==> config.mk <==
export PLATFORM = ihp-sg13g2
export DESIGN_NAME = mul_share_arb
export DESIGN_NICKNAME = d
export VERILOG_FILES = /design/src/rtl/mul_share_arb.sv
export SDC_FILE = /design/constraint.sdc
export NUM_CORES = 1
export LEC_CHECK = 0
export ABC_AREA = 1
export BUFFER_PORTS_ARGS = -buffer_cell sg13g2_buf_2
export CAP_MARGIN = 25
export CELL_PAD_IN_SITES_DETAIL_PLACEMENT = 1
export CELL_PAD_IN_SITES_GLOBAL_PLACEMENT = 2
export CORE_ASPECT_RATIO = 0.75
export CORE_MARGIN = 24
export CORE_UTILIZATION = 27
export DETAILED_ROUTE_END_ITERATION = 8
export PLACE_DENSITY_LB_ADDON = 0.1
export SETUP_SLACK_MARGIN = 0.5
export SKIP_LAST_GASP = 1
export SLEW_MARGIN = 5
export SYNTH_ARGS = -nofsm -noshare
export SYNTH_HDL_FRONTEND = slang
export SYNTH_SLANG_ARGS = --single-unit
==> constraint.sdc <==
create_clock -name clk -period 1.74 [get_ports clk]
set_input_delay 0 -clock clk [delete_from_list [all_inputs] [get_ports clk]]
set_output_delay 0 -clock clk [all_outputs]
set_load 0.1 [all_outputs]
==> src/rtl/mul_share_arb.sv <==
// mul_share_arb: round-robin arbiter/sequencer sharing one exact WIDTH x WIDTH
// unsigned multiplier among NREQ requesters. Operands are registered on accept,
// the product is registered after the combinational multiplier, and results
// return on a single valid/ready channel tagged with the requester index.
// Optional build macro MUL_SHARE_ARB_PIPE_EN adds a PIPE state and a second
// product register (latency 3 instead of 2).

// Exact unsigned multiplier: AND-array partial products, carry-save
// reduction to two rows, then a grouped carry-lookahead final adder.
module mul_share_arb_mult #(
  parameter int WIDTH = 8
) (
  input  logic [WIDTH-1:0]   a,
  input  logic [WIDTH-1:0]   b,
  output logic [2*WIDTH-1:0] prod
);
  localparam int PW  = 2 * WIDTH;
  localparam int CW  = $clog2(PW);
  localparam int GRP = 4;

  logic [PW-1:0] pp    [WIDTH];
  logic [PW-1:0] red_s [WIDTH-1];
  logic [PW-1:0] red_c [WIDTH-1];
  logic [PW-1:0] gen;
  logic [PW-1:0] prop;
  logic [PW-1:0] sum_out;
  logic          grp_carry;
  logic          bit_carry;

  // Partial product row gi is A gated by B[gi], shifted to its weight.
  genvar gi;
  generate
    for (gi = 0; gi < WIDTH; gi++) begin : g_pp
      assign pp[gi] = PW'({WIDTH{b[gi]}} & a) << gi;
    end
  endgenerate

  // Carry-save reduction: each stage folds one more row into (sum, carry).
  // The running value red_s + red_c never exceeds the final product, so the
  // carry shift cannot lose a set bit off the top.
  assign red_s[0] = pp[0];
  assign red_c[0] = pp[1];
  generate
    for (gi = 1; gi < WIDTH - 1; gi++) begin : g_csa
      assign red_s[gi] = red_s[gi-1] ^ red_c[gi-1] ^ pp[gi+1];
      assign red_c[gi] = ((red_s[gi-1] & red_c[gi-1]) |
                          (red_s[gi-1] & pp[gi+1])   |
                          (red_c[gi-1] & pp[gi+1])) << 1;
    end
  endgenerate

  assign gen  = red_s[WIDTH-2] & red_c[WIDTH-2];
  assign prop = red_s[WIDTH-2] ^ red_c[WIDTH-2];

  // Carry into bit lo+n given carry-in at bit lo, by full lookahead.
  function automatic logic la_carry(input logic [PW-1:0] g,
                                    input logic [PW-1:0] p,
                                    input int lo, input int n,
                                    input logic cin);
    logic c;
    logic t;
    c = cin;
    for (int m = 0; m < n; m++) c = c & p[CW'(lo + m)];
    for (int k = 0; k < n; k++) begin
      t = g[CW'(lo + k)];
      for (int m = k + 1; m < n; m++) t = t & p[CW'(lo + m)];
      c = c | t;
    end
    return c;
  endfunction

  // Final adder: 4-bit lookahead groups, group carries chained between groups.
  always_comb begin
    sum_out   = '0;
    grp_carry = 1'b0;
    bit_carry = 1'b0;
    for (int base = 0; base < PW; base += GRP) begin
      for (int j = 0; j < GRP; j++) begin
        if (base + j < PW) begin
          bit_carry = la_carry(gen, prop, base, j, grp_carry);
          sum_out[CW'(base + j)] = prop[CW'(base + j)] ^ bit_carry;
        end
      end
      grp_carry = la_carry(gen, prop, base,
                           (PW - base < GRP) ? (PW - base) : GRP, grp_carry);
    end
  end

  assign prod = sum_out;
endmodule

// Top level: arbitration FSM, operand/product registers, response channel.
module mul_share_arb #(
  parameter  int WIDTH = 8,
  parameter  int NREQ  = 4,
  localparam int IDW   = $clog2(NREQ)
) (
  input  logic                  clk,
  input  logic                  rst,
  input  logic [NREQ-1:0]       req_valid,
  output logic [NREQ-1:0]       req_ready,
  input  logic [NREQ*WIDTH-1:0] req_a,
  input  logic [NREQ*WIDTH-1:0] req_b,
  output logic                  rsp_valid,
  input  logic                  rsp_ready,
  output logic [IDW-1:0]        rsp_id,
  output logic [2*WIDTH-1:0]    rsp_prod,
  output logic                  busy
);
  localparam logic [IDW:0]   NREQ_W  = NREQ[IDW:0];
  localparam logic [IDW-1:0] LAST_ID = IDW'(NREQ - 1);

`ifdef MUL_SHARE_ARB_PIPE_EN
  typedef enum logic [1:0] {IDLE, CALC, PIPE, RESP} state_t;
`else
  typedef enum logic [1:0] {IDLE, CALC, RESP} state_t;
`endif

  state_t               state_reg, state_next;
  logic [IDW-1:0]       ptr_reg;
  logic [IDW-1:0]       ptr_next;
  logic [WIDTH-1:0]     op_a_reg, op_b_reg;
  logic [IDW-1:0]       id_reg;
  logic [2*WIDTH-1:0]   prod_reg;
`ifdef MUL_SHARE_ARB_PIPE_EN
  logic [2*WIDTH-1:0]   prod2_reg;
`endif
  logic [2*WIDTH-1:0]   mul_out;
  logic [IDW-1:0]       grant;
  logic                 found;
  logic                 grant_window;
  logic                 accept;
  logic [IDW:0]         cand_wide;
  logic [IDW-1:0]       cand;
  logic [WIDTH-1:0]     a_sel, b_sel;

  // Round-robin search starting at ptr; first valid requester wins.
  always_comb begin
    found     = 1'b0;
    grant     = '0;
    cand_wide = '0;
    cand      = '0;
    for (int k = 0; k < NREQ; k++) begin
      cand_wide = {1'b0, ptr_reg} + k[IDW:0];
      if (cand_wide >= NREQ_W) cand_wide = cand_wide - NREQ_W;
      cand = cand_wide[IDW-1:0];
      if (!found && req_valid[cand]) begin
        found = 1'b1;
        grant = cand;
      end
    end
  end

  // Grants are offered only when idle or when the current response retires.
  assign grant_window = !rst && ((state_reg == IDLE) ||
                                 (state_reg == RESP && rsp_ready));
  assign accept       = grant_window && found;
  assign ptr_next     = (grant == LAST_ID) ? '0 : grant + 1'b1;

  genvar gi;
  generate
    for (gi = 0; gi < NREQ; gi++) begin : g_ready
      localparam logic [IDW-1:0] GI_ID = IDW'(gi);
      assign req_ready[gi] = accept && (grant == GI_ID);
    end
  endgenerate

  // Operand mux for the winning requester; only feeds the operand registers.
  always_comb begin
    a_sel = '0;
    b_sel = '0;
    for (int k = 0; k < NREQ; k++) begin
      if (grant == k[IDW-1:0]) begin
        a_sel = req_a[k*WIDTH +: WIDTH];
        b_sel = req_b[k*WIDTH +: WIDTH];
      end
    end
  end

  mul_share_arb_mult #(.WIDTH(WIDTH)) u_mult (
    .a    (op_a_reg),
    .b    (op_b_reg),
    .prod (mul_out)
  );

  // FSM state register.
  always_ff @(posedge clk or posedge rst) begin
    if (rst) state_reg <= IDLE;
    else     state_reg <= state_next;
  end

  // Next-state and status outputs.
  always_comb begin
    state_next = state_reg;
    rsp_valid  = 1'b0;
    busy       = 1'b1;
    case (state_reg)
      IDLE: begin
        busy = 1'b0;
        if (accept) state_next = CALC;
      end
`ifdef MUL_SHARE_ARB_PIPE_EN
      CALC: state_next = PIPE;
      PIPE: state_next = RESP;
`else
      CALC: state_next = RESP;
`endif
      RESP: begin
        rsp_valid = 1'b1;
        if (rsp_ready) state_next = accept ? CALC : IDLE;
      end
      default: begin
        state_next = IDLE;
        busy       = 1'b0;
      end
    endcase
  end

  // Operand capture on accept, pointer advance, product registration.
  always_ff @(posedge clk or posedge rst) begin
    if (rst) begin
      ptr_reg   <= '0;
      op_a_reg  <= '0;
      op_b_reg  <= '0;
      id_reg    <= '0;
      prod_reg  <= '0;
`ifdef MUL_SHARE_ARB_PIPE_EN
      prod2_reg <= '0;
`endif
    end else begin
      if (accept) begin
        op_a_reg <= a_sel;
        op_b_reg <= b_sel;
        id_reg   <= grant;
        ptr_reg  <= ptr_next;
      end
      if (state_reg == CALC) prod_reg <= mul_out;
`ifdef MUL_SHARE_ARB_PIPE_EN
      if (state_reg == PIPE) prod2_reg <= prod_reg;
`endif
    end
  end

  assign rsp_id = id_reg;
`ifdef MUL_SHARE_ARB_PIPE_EN
  assign rsp_prod = prod2_reg;
`else
  assign rsp_prod = prod_reg;
`endif

endmodule

==> metrics.txt, run 1 <==
Vias/cell=5.19; top cell type's share of synthesized area=30.2%; CTS Root Cell=buf_8; xor and xnor area share after synthesis=6.26%; synthesis-to-layout area growth=51.6%; initial antenna violation count=0; Metal3 WL=approximately 7600 um; ys flop type=dfrbpq_1; max-fanout violation count=0; FILL cells=between 1000 and 1500; crit-path leading delay family=simple AND/OR/NAND/NOR gates; Max-slew headroom=89.9%; Critical Path Source Type=register; violated checks=negative setup slack; RSZ-0062 raised after global routing=yes; DR WL Metal4=roughly 67 um; all-layer global routing usage=5.87%; R2R Setup Slk=-0.16 ns; CP required=between 1.5 and 2 ns; final setup vio count=3; ratio of cells with drive above 1 in the final layout=34.3%; Die X=203 um; Worst Skew=around 0.0024 ns; max-slew violation count=0; DRT iter0 DRCs=~110; detailed placement HPWL=12500 um; worst setup path class=register to register; largest family of logic cells by synthesized area=simple AND/OR/NAND/NOR gates; antenna-violating nets left=0; slowest stage delay, CP=0.23 ns; CP most frequent cell=nand3_1; #FFs+latches synth=30; Clock Path Buffers=2; hold crit path type=primary input to register; area fraction in compound gates after synthesis=17.3%; Slowest cell on crit path=dfrbpq_2; Worst-Skew Late Latency=0.16 ns; DRT Metal2 WL=7450 um; via count=3313; YS warnings=1; FMAX=525 MHz; mapped cell area=0.00487 sq mm; H-tree depth=3; I/O pins=95; DRC Markers=0; global-route wire length before repair=22700 um; Max-Cap Viols=0; Worst-Margin Slew=0.252 ns; cts bufs inserted=9; core area=0.0176 sq mm; FF/Latch Area=0.00148 sq mm; post-synthesis cell type count=25; WP buf/inv=3; Worst setup EP type=register; Final Hold Viols=0; post-layout min period=1.90 ns; share of the clock period used by the worst path=109%; Die ar.=0.0334 sq mm; Post-synth top cells=96 x nand2_1, 53 x inv_1, 34 x nand3_1; Placed Instances=576; initial core utilization=27.7%; largest net degree at the start of global routing=9; mux cell area share after synthesis=0%; synthesized area per cell=11.7 sq um; Post-Syn Instances=416; die height=between 150 and 200 um; Final GP Congestion=around 0.57; setup ws final=-0.164 ns; grt ovf=0; status=complete, but fails checks; TNS Setup=-0.349 ns; Final Net Count=just over 700; drt total wl=15200 um; Core Rows=30; worst path arrival time=1.95 ns; drt pass-1 iters=4; area taken by multi-input logic gates=0.00311 sq mm; simple-gate share of the synthesized area=37.0%; largest area contributor in the netlist=dfrbpq_1; Port Buffers=86; Top Metal Used=Metal4; clock-pin slew on the worst setup and hold paths=0.03 ns; diode count=0; cell with the most instances after synthesis=nand2_1; CP Max Fanout=7; clock sink count=30; CTS tree=done; final instance count without filler cells=638; routed length per placed instance=about 24 um; Tapcells=0; largest cells by area after synthesis=dfrbpq_1 30%, nand2_1 14%, nand3_1 6.3%; Critical Path, Cell by Cell=nand2_2 -> nor2_2 -> inv_2 -> nand3_1 -> nand3_1 -> nand2_1 -> nand2b_2 -> nand3_1 -> buf_1 -> nand2_1 -> nand2_2 -> nand3_1 -> nand2_2 -> nand2_2 -> nand3_1 -> buf_4 -> nand2_2 -> nand2_2 -> nand3_1 -> nand2_1 -> nand3_1 -> nand2_1; number of global-route vias before repair=3586; register area share after synthesis=30.2%
==> through the flow <==
stage,area [sq um],utilization [%],setup slack [ns],hold slack (ns)
after floorplan,5010,-,0.0299,0.0818
final,7380,42.0,-0.164,0.0378
after global routing,7380,42.0,-0.388,0.0293
after global placement,6420,36.5,-0.0781,0.171
after detailed placement,6420,36.5,-0.150,0.169
after CTS,7000,39.8,-0.140,0.0246
==> final cells by class <==
type / instances / share of cell area, %
tie cells: 8 / 0.787
inverters: 56 / 4.52
repair buffers: 217 / 29.0
multi-input cells: 311 / 42.1
clock inverters: 2 / 0.147
clock buffers: 14 / 3.37
flip-flops and latches: 30 / 20.1
==> cell usage in the layout (no fill, tap or decap), drive strengths merged <==
cell type,netlist,routed
buf,18,230
nand2,118,118
inv,56,58
nand3,34,34
dfrbpq,30,30
a21oi,28,28
nor2,20,20
xnor2,18,18
a22oi,18,18
and2,17,17
a221oi,15,15
nand2b,15,15
o21ai,13,13
tielo,1,8
nor3,5,5
a21o,4,4
xor2,3,3
nor2b,2,2
nor4,1,1
dlygate4sd3,0,1
==> kinds of logic after synthesis <==
group | Yosys count
flip-flops | 30
XOR/XNOR | 21
other | 1
AND/OR/NAND/NOR | 212
buffers and inverters | 74
AO/OA/AOI/OAI | 78
==> routing by layer <==
layer   GRT usage, %  vias up
Metal5             0        -
Metal4             0        0
Metal3          10.9       17
Metal2          12.7     1489
Metal1             -     1807
==> worst min-delay path: stages <==
cell and delay (ns):
buf_2 0.06, a21oi_2 0.06, a22oi_1 0.04
==> repair_timing <==
action	CTS	global route
gates resized for setup	36	36
setup buffers	16	29
pin swaps	30	46
hold buffers	1	0
setup endpoints to repair	29	29
hold endpoints to repair	1	0
==> worst paths after layout <==
kind	startpoint	cells past startpoint	to
setup / recovery	op_b_reg[0]$_DFFE_PP0P_	22	rsp_prod[7]$_DFFE_PP0P_
hold / removal	req_b[4]	3	op_b_reg[4]$_DFFE_PP0P_
setup reg to reg	op_b_reg[0]$_DFFE_PP0P_	22	rsp_prod[7]$_DFFE_PP0P_
hold reg to reg	rsp_prod[1]$_DFFE_PP0P_	2	rsp_prod[1]$_DFFE_PP0P_
max in group asynchronous	rst	4	op_a_reg[5]$_DFFE_PP0P_
min in group asynchronous	rst	2	ptr_reg[0]$_DFFE_PP0P_
Power of run 1 is not shown: default switching activity piles up to over one toggle a cycle in this logic, so the estimate is an artifact.
==> inputs of run 2 (changes only) <==
--- a/config.mk
+++ b/config.mk
@@ -12,12 +12,12 @@
 export CELL_PAD_IN_SITES_GLOBAL_PLACEMENT = 2
 export CORE_ASPECT_RATIO = 0.75
 export CORE_MARGIN = 24
-export CORE_UTILIZATION = 27
+export CORE_UTILIZATION = 30
 export DETAILED_ROUTE_END_ITERATION = 8
 export PLACE_DENSITY_LB_ADDON = 0.1
 export SETUP_SLACK_MARGIN = 0.5
 export SKIP_LAST_GASP = 1
-export SLEW_MARGIN = 5
+export SLEW_MARGIN = 25
 export SYNTH_ARGS = -nofsm -noshare
 export SYNTH_HDL_FRONTEND = slang
 export SYNTH_SLANG_ARGS = --single-unit
==> constraint.sdc (replaced) <==
create_clock -name clk -period 2 [get_ports clk]
set_input_delay 0 -clock clk [delete_from_list [all_inputs] [get_ports clk]]
set_output_delay 0 -clock clk [all_outputs]
set_load 0.1 [all_outputs]
==> metrics.txt, run 2 (same netlist as run 1, synthesis figures left out) <==
Tapcells=0 (unchanged); CP Max Fanout=7 (unchanged); via count=3126 (-5.6%); antenna-violating nets left=0 (unchanged); DRC Markers=0 (unchanged); Metal2 global-route usage=13.6% (+0.86 points); DRT iter0 DRCs=113 (+3.7%); DR WL Metal4=18 um (-73%); Worst-Skew Late Latency=0.17 ns (about the same); Final Net Count=645 (-8.4%); global-route wire length before repair=22300 um (-1.8%); Worst setup EP type=register; FMAX=513 MHz (-2.3%); CTS Root Cell=buf_8; post-layout min period=1.95 ns (+0.0444 ns); Final GP Congestion=0.575 (+0.82%); share of the clock period used by the worst path=97.4% (-12 points); max-slew violation count=0 (unchanged); Final Hold Viols=0 (unchanged); largest net degree at the start of global routing=9 (unchanged); CTS tree=done; initial antenna violation count=0 (unchanged); max-fanout violation count=0 (unchanged); number of global-route vias before repair=3534 (-1.5%); clock sink count=30 (unchanged); Worst-Margin Slew=0.288 ns (+0.0357 ns); RSZ-0062 raised after global routing=yes; worst setup path class=register to register; hold crit path type=primary input to asynchronous set/reset pin; Die ar.=0.0309 sq mm (-7.4%); Max-slew headroom=88.5% (-1.4 points); die height=158 um (-3.6%); Max-Cap Viols=0 (unchanged); cts bufs inserted=9 (unchanged); final setup vio count=0 (-3); initial core utilization=31.3% (+3.6 points); diode count=0 (unchanged); Critical Path Source Type=register; Worst Skew=0.00338 ns (+0.000952 ns); Vias/cell=5.40 (+4.0%); status=finished, final reports clean; most frequent cells in the layout=91 x buf_2, 86 x nand2_1, 54 x buf_1; Metal3 Usage GRT=11.7% (+0.83 points); all-layer global routing usage=6.29% (+0.42 points); grt ovf=0 (unchanged); drt pass-1 iters=4 (unchanged); Metal3 WL=7560 um (-0.97%); core area=0.0155 sq mm (-12%); CP required=2.05 ns (+0.26 ns); post-route core utilization=43.8% (+1.9 points); DRT Metal2 WL=7060 um (-5.2%); Clock Path Buffers=2 (unchanged); Core Rows=28 (-6.7%); Port Buffers=86 (unchanged); commonest non-fill, non-tap cell in the layout=buf_2; routed length per placed instance=25.3 um (+6.5%); Die X=195 um (-3.9%); detailed placement HPWL=12000 um (-3.9%); drt total wl=14600 um (-3.4%); gr busiest metal=Metal2; synthesis-to-layout area growth=40.0%; ratio of cells with drive above 1 in the final layout=32.8% (-1.5 points); GR Util Metal4=0% (unchanged); clock-pin slew on the worst setup and hold paths=0.03 ns (about the same); H-tree depth=3 (unchanged); I/O pins=95 (unchanged); worst path arrival time=2.00 ns (+0.05 ns)
==> run 2: cell count changes in the layout (fill, tap and decap cells not counted), sizes merged <==
cell	before	now
buf	230	171
==> run 2: cell type report <==
| cell class | instances | area [sq um] |
|---|---|---|
| multi-input cells | 311 | 3060 |
| clock buffers | 14 | 249 |
| clock inverters | 2 | 10.9 |
| inverters | 56 | 323 |
| flip-flops and latches | 30 | 1490 |
| fillers | 1168 | 8730 |
| repair buffers | 158 | 1630 |
| tie cells | 8 | 58.1 |
==> run 2: layer usage <==
layer   vias to the layer above  part of all wire, %
Metal1                     1694                    -
Metal2                     1422                   48
Metal3                       10                   52
Metal4                        0                 0.12
Metal5                        -                    0
==> run 2: final timing paths <==
path / cells past startpoint / start / to / slack [ns]
worst max-delay path: 18 / op_b_reg[0]$_DFFE_PP0P_ / rsp_prod[7]$_DFFE_PP0P_ / 0.05
min in group clk: 3 / req_b[11] / op_b_reg[3]$_DFFE_PP0P_ / 0.04
worst min register to register: 2 / rsp_prod[6]$_DFFE_PP0P_ / rsp_prod[6]$_DFFE_PP0P_ / 0.30
worst max register to register: 18 / op_b_reg[0]$_DFFE_PP0P_ / rsp_prod[7]$_DFFE_PP0P_ / 0.05
worst min-delay path: 2 / rst / state_reg[1]$_DFFE_PP0P_ / 0.04
max in group asynchronous: 4 / rst / op_b_reg[0]$_DFFE_PP0P_ / 1.41
==> run 2: worst max-delay path: stages, from the launching register on <==
cell,delay [ns]
dfrbpq_2,0.24
nand2_2,0.10
nor2_2,0.09
buf_2,0.09
a21oi_2,0.04
nand2b_2,0.14
buf_1,0.09
buf_1,0.07
buf_1,0.06
buf_1,0.06
a21oi_1,0.11
xnor2_1,0.13
xnor2_1,0.15
xnor2_1,0.15
nand3_1,0.12
nand2_1,0.06
nand2_1,0.05
nand3_1,0.04
nand2_1,0.05
==> run 2: through the flow <==
| stage | cells | setup WS [ns] | hold slack, ns | setup TNS (ns) | instance area [sq um] |
|---|---|---|---|---|---|
| after CTS | 564 | 0.114 | 0.0331 | 0 | 6560 |
| after global placement | 517 | 0.142 | 0.154 | 0 | 5820 |
| after global routing | 579 | -0.148 | 0.0267 | -0.296 | 6810 |
| final | 579 | 0.0519 | 0.0416 | 0 | 6810 |
| after floorplan | 423 | 0.284 | 0.0818 | 0 | 5000 |
| after detailed placement | 517 | 0.0686 | 0.155 | 0 | 5820 |
==> run 2: what timing repair did <==
item | in CTS | in global routing
gates cloned | 0 | 0
hold endpoints to repair | 1 | 0
resized for setup | 44 | 17
hold buffers | 1 | 0
endpoints found under the setup margin | 24 | 25
setup buffers | 30 | 15
pin swaps | 28 | 45
Power of run 2 is left out for the same reason.
==> inputs of run 3 (changes only) <==
--- a/config.mk
+++ b/config.mk
@@ -14,6 +14,7 @@
 export CORE_MARGIN = 24
 export CORE_UTILIZATION = 30
 export DETAILED_ROUTE_END_ITERATION = 8
+export HOLD_SLACK_MARGIN = 0.06
 export PLACE_DENSITY_LB_ADDON = 0.1
 export SETUP_SLACK_MARGIN = 0.5
 export SKIP_LAST_GASP = 1
@@ -21,3 +22,4 @@
 export SYNTH_ARGS = -nofsm -noshare
 export SYNTH_HDL_FRONTEND = slang
 export SYNTH_SLANG_ARGS = --single-unit
+export TNS_END_PERCENT = 30
==> metrics.txt, run 3 (same netlist as run 1, synthesis figures left out) <==
status=finished, final reports clean; Die X=195 um (unchanged); all-layer global routing usage=6.20% (-0.086 points); via count=3239 (+3.6%); worst setup path class=register to register; most frequent cells in the layout=91 x buf_2, 86 x nand2_1, 65 x buf_1; global-route wire length before repair=22200 um (-0.26%); Final Hold Viols=0 (unchanged); CP required=2.05 ns (about the same); setup ws final=0.125 ns (+0.0731 ns); routed length per placed instance=24.4 um (-3.4%); grt ovf=0 (unchanged); clock-pin slew on the worst setup and hold paths=0.03 ns (about the same); hold path endpoint=op_a_reg[1]$_DFFE_PP0P_; Critical Path, Cell by Cell=nand2_2 -> inv_2 -> nand2_2 -> nand3_1 -> nand3_1 -> buf_1 -> nand2_1 -> nand2b_1 -> nand2_1 -> nand2b_1 -> nand2_1 -> nand3_1 -> nand2_2 -> nand2_2 -> nand3_1 -> nand2_1 -> nand2_2 -> nand3_1 -> nand2_1 -> nand3_1 -> nand2_1; final setup vio count=0 (unchanged); R2R depth=21 (+3); antenna-violating nets left=0 (unchanged); post-layout min period=1.87 ns (-0.0731 ns); DR WL Metal4=149 um (+730%); Critical Path Source Type=register; max-slew violation count=0 (unchanged); Port Buffers=86 (unchanged); pre-CTS WS=0.0270 ns (-0.0416 ns); detailed placement HPWL=11900 um (-1.2%); Max-slew headroom=88.1% (-0.46 points); commonest non-fill, non-tap cell in the layout=buf_2; synthesis-to-layout area growth=44.1%; post-route core utilization=45.1% (+1.3 points); Worst setup EP type=register; FILL cells=1206 (+3.3%); DRT iter0 DRCs=121 (+7.1%); Worst-Margin Slew=0.300 ns (+0.0116 ns); Critical R2R Launch=op_a_reg[3]$_DFFE_PP0P_; Core Rows=28 (unchanged); worst path arrival time=1.93 ns (-0.07 ns); Slowest cell on crit path=dfrbpq_2; share of the clock period used by the worst path=93.7% (-3.7 points); diode count=0 (unchanged); Tapcells=0 (unchanged); DRC Markers=0 (unchanged); DRT Metal2 WL=7430 um (+5.2%); clock sink count=30 (unchanged); Die ar.=0.0309 sq mm (unchanged); ratio of cells with drive above 1 in the final layout=30.4% (-2.4 points); Worst-Skew Late Latency=0.17 ns (about the same); largest net degree at the start of global routing=9 (unchanged); initial antenna violation count=0 (unchanged); hold path cells=3; drt pass-1 iters=4 (unchanged); FMAX=533 MHz (+3.9%); cts bufs inserted=9 (unchanged); Final Net Count=667 (+3.4%); H-tree depth=3 (unchanged); drt total wl=14700 um (+0.32%); number of global-route vias before repair=3507 (-0.76%); hold path start=req_a[9]; CP Max Fanout=6 (-1); Vias/cell=5.39 (-0.18%); max-fanout violation count=0 (unchanged); reg-to-reg endpoint=rsp_prod[7]$_DFFE_PP0P_; RSZ-0062 raised after global routing=yes; Worst Skew=0.00385 ns (+0.000469 ns); die height=158 um (unchanged); Max-Cap Viols=0 (unchanged); Final Cell Area=0.00701 sq mm (+2.9%); CTS Root Cell=buf_8; core area=0.0155 sq mm (unchanged); Metal3 WL=7110 um (-6.0%); area taken by multi-input logic gates=0.00302 sq mm (-1.1%); FF/Latch Area=0.00149 sq mm (unchanged); placed cell area=0.00587 sq mm (+0.75%); slowest stage delay, CP=0.23 ns (about the same); initial core utilization=31.3% (unchanged); R2R Setup Slk=0.13 ns (+0.07 ns); I/O pins=95 (unchanged); CTS tree=done; hold crit path type=primary input to register; Clock Path Buffers=2 (unchanged); Final GP Congestion=0.591 (+2.9%)
[run 3: cell count changes in the layout (fill, tap and decap cells not counted), sizes merged]
| cell | change |
|---|---|
| dlygate4sd3 | +12 |
| buf | +10 |
[run 3: through the flow]
step                      std cells  hold WS, ns  TNS, ns
after floorplan                 423       0.0818        0
after global placement          519        0.157        0
after detailed placement        519        0.164        0
after CTS                       579       0.0671        0
after global routing            601       0.0746   -0.189
final                           601       0.0746        0
[run 3: layout make-up]
| cell class | instances | share of cell area (%) |
|---|---|---|
| Tie cell | 8 | 0.828 |
| Clock inverter | 2 | 0.155 |
| Inverter | 56 | 4.63 |
| Clock buffer | 14 | 3.54 |
| Timing Repair Buffer | 180 | 26.6 |
| Multi-Input combinational cell | 311 | 43.1 |
| Sequential cell | 30 | 21.2 |
[run 3: layer usage]
metal / track usage (%) / part of all wire [%] / vias to the layer above
Metal4: 0 / 1.0 / 0
Metal2: 14.1 / 51 / 1471
Metal1: - / - / 1735
Metal3: 11.0 / 48 / 33
Metal5: 0 / 0 / -
[run 3: critical path, delay by kind of cell (launching register included)]
kind                   cells  cell delay (ns)
flip-flops                 1             0.23
AND/OR/NAND/NOR           19             1.36
buffers and inverters      2             0.16
[run 3: how the worst max path moves through the flow]
| stage | from | to | slack (ns) | depth (start not counted) |
|---|---|---|---|---|
| after detailed placement | ptr_reg[0]$_DFFE_PP0P_ | op_a_reg[7]$_DFFE_PP0P_ | 0.03 | 13 |
| after CTS | op_b_reg[0]$_DFFE_PP0P_ | rsp_prod[7]$_DFFE_PP0P_ | 0.17 | 20 |
| after global placement | ptr_reg[0]$_DFFE_PP0P_ | op_b_reg[3]$_DFFE_PP0P_ | 0.05 | 13 |
| after floorplan | ptr_reg[0]$_DFFE_PP0P_ | ptr_reg[1]$_DFFE_PP0P_ | 0.28 | 11 |
| final | op_a_reg[3]$_DFFE_PP0P_ | rsp_prod[7]$_DFFE_PP0P_ | 0.13 | 21 |
| after global routing | op_a_reg[3]$_DFFE_PP0P_ | rsp_prod[7]$_DFFE_PP0P_ | -0.12 | 22 |
[run 3: what timing repair did]
| action | CTS | global route |
|---|---|---|
| pin swaps | 20 | 20 |
| resized for setup | 25 | 23 |
| gates cloned | 0 | 0 |
| endpoints found under the hold margin | 12 | 0 |
| endpoints found under the setup margin | 25 | 36 |
| hold buffers | 13 | 0 |
| setup buffers | 31 | 22 |
Power of run 3 is left out for the same reason.
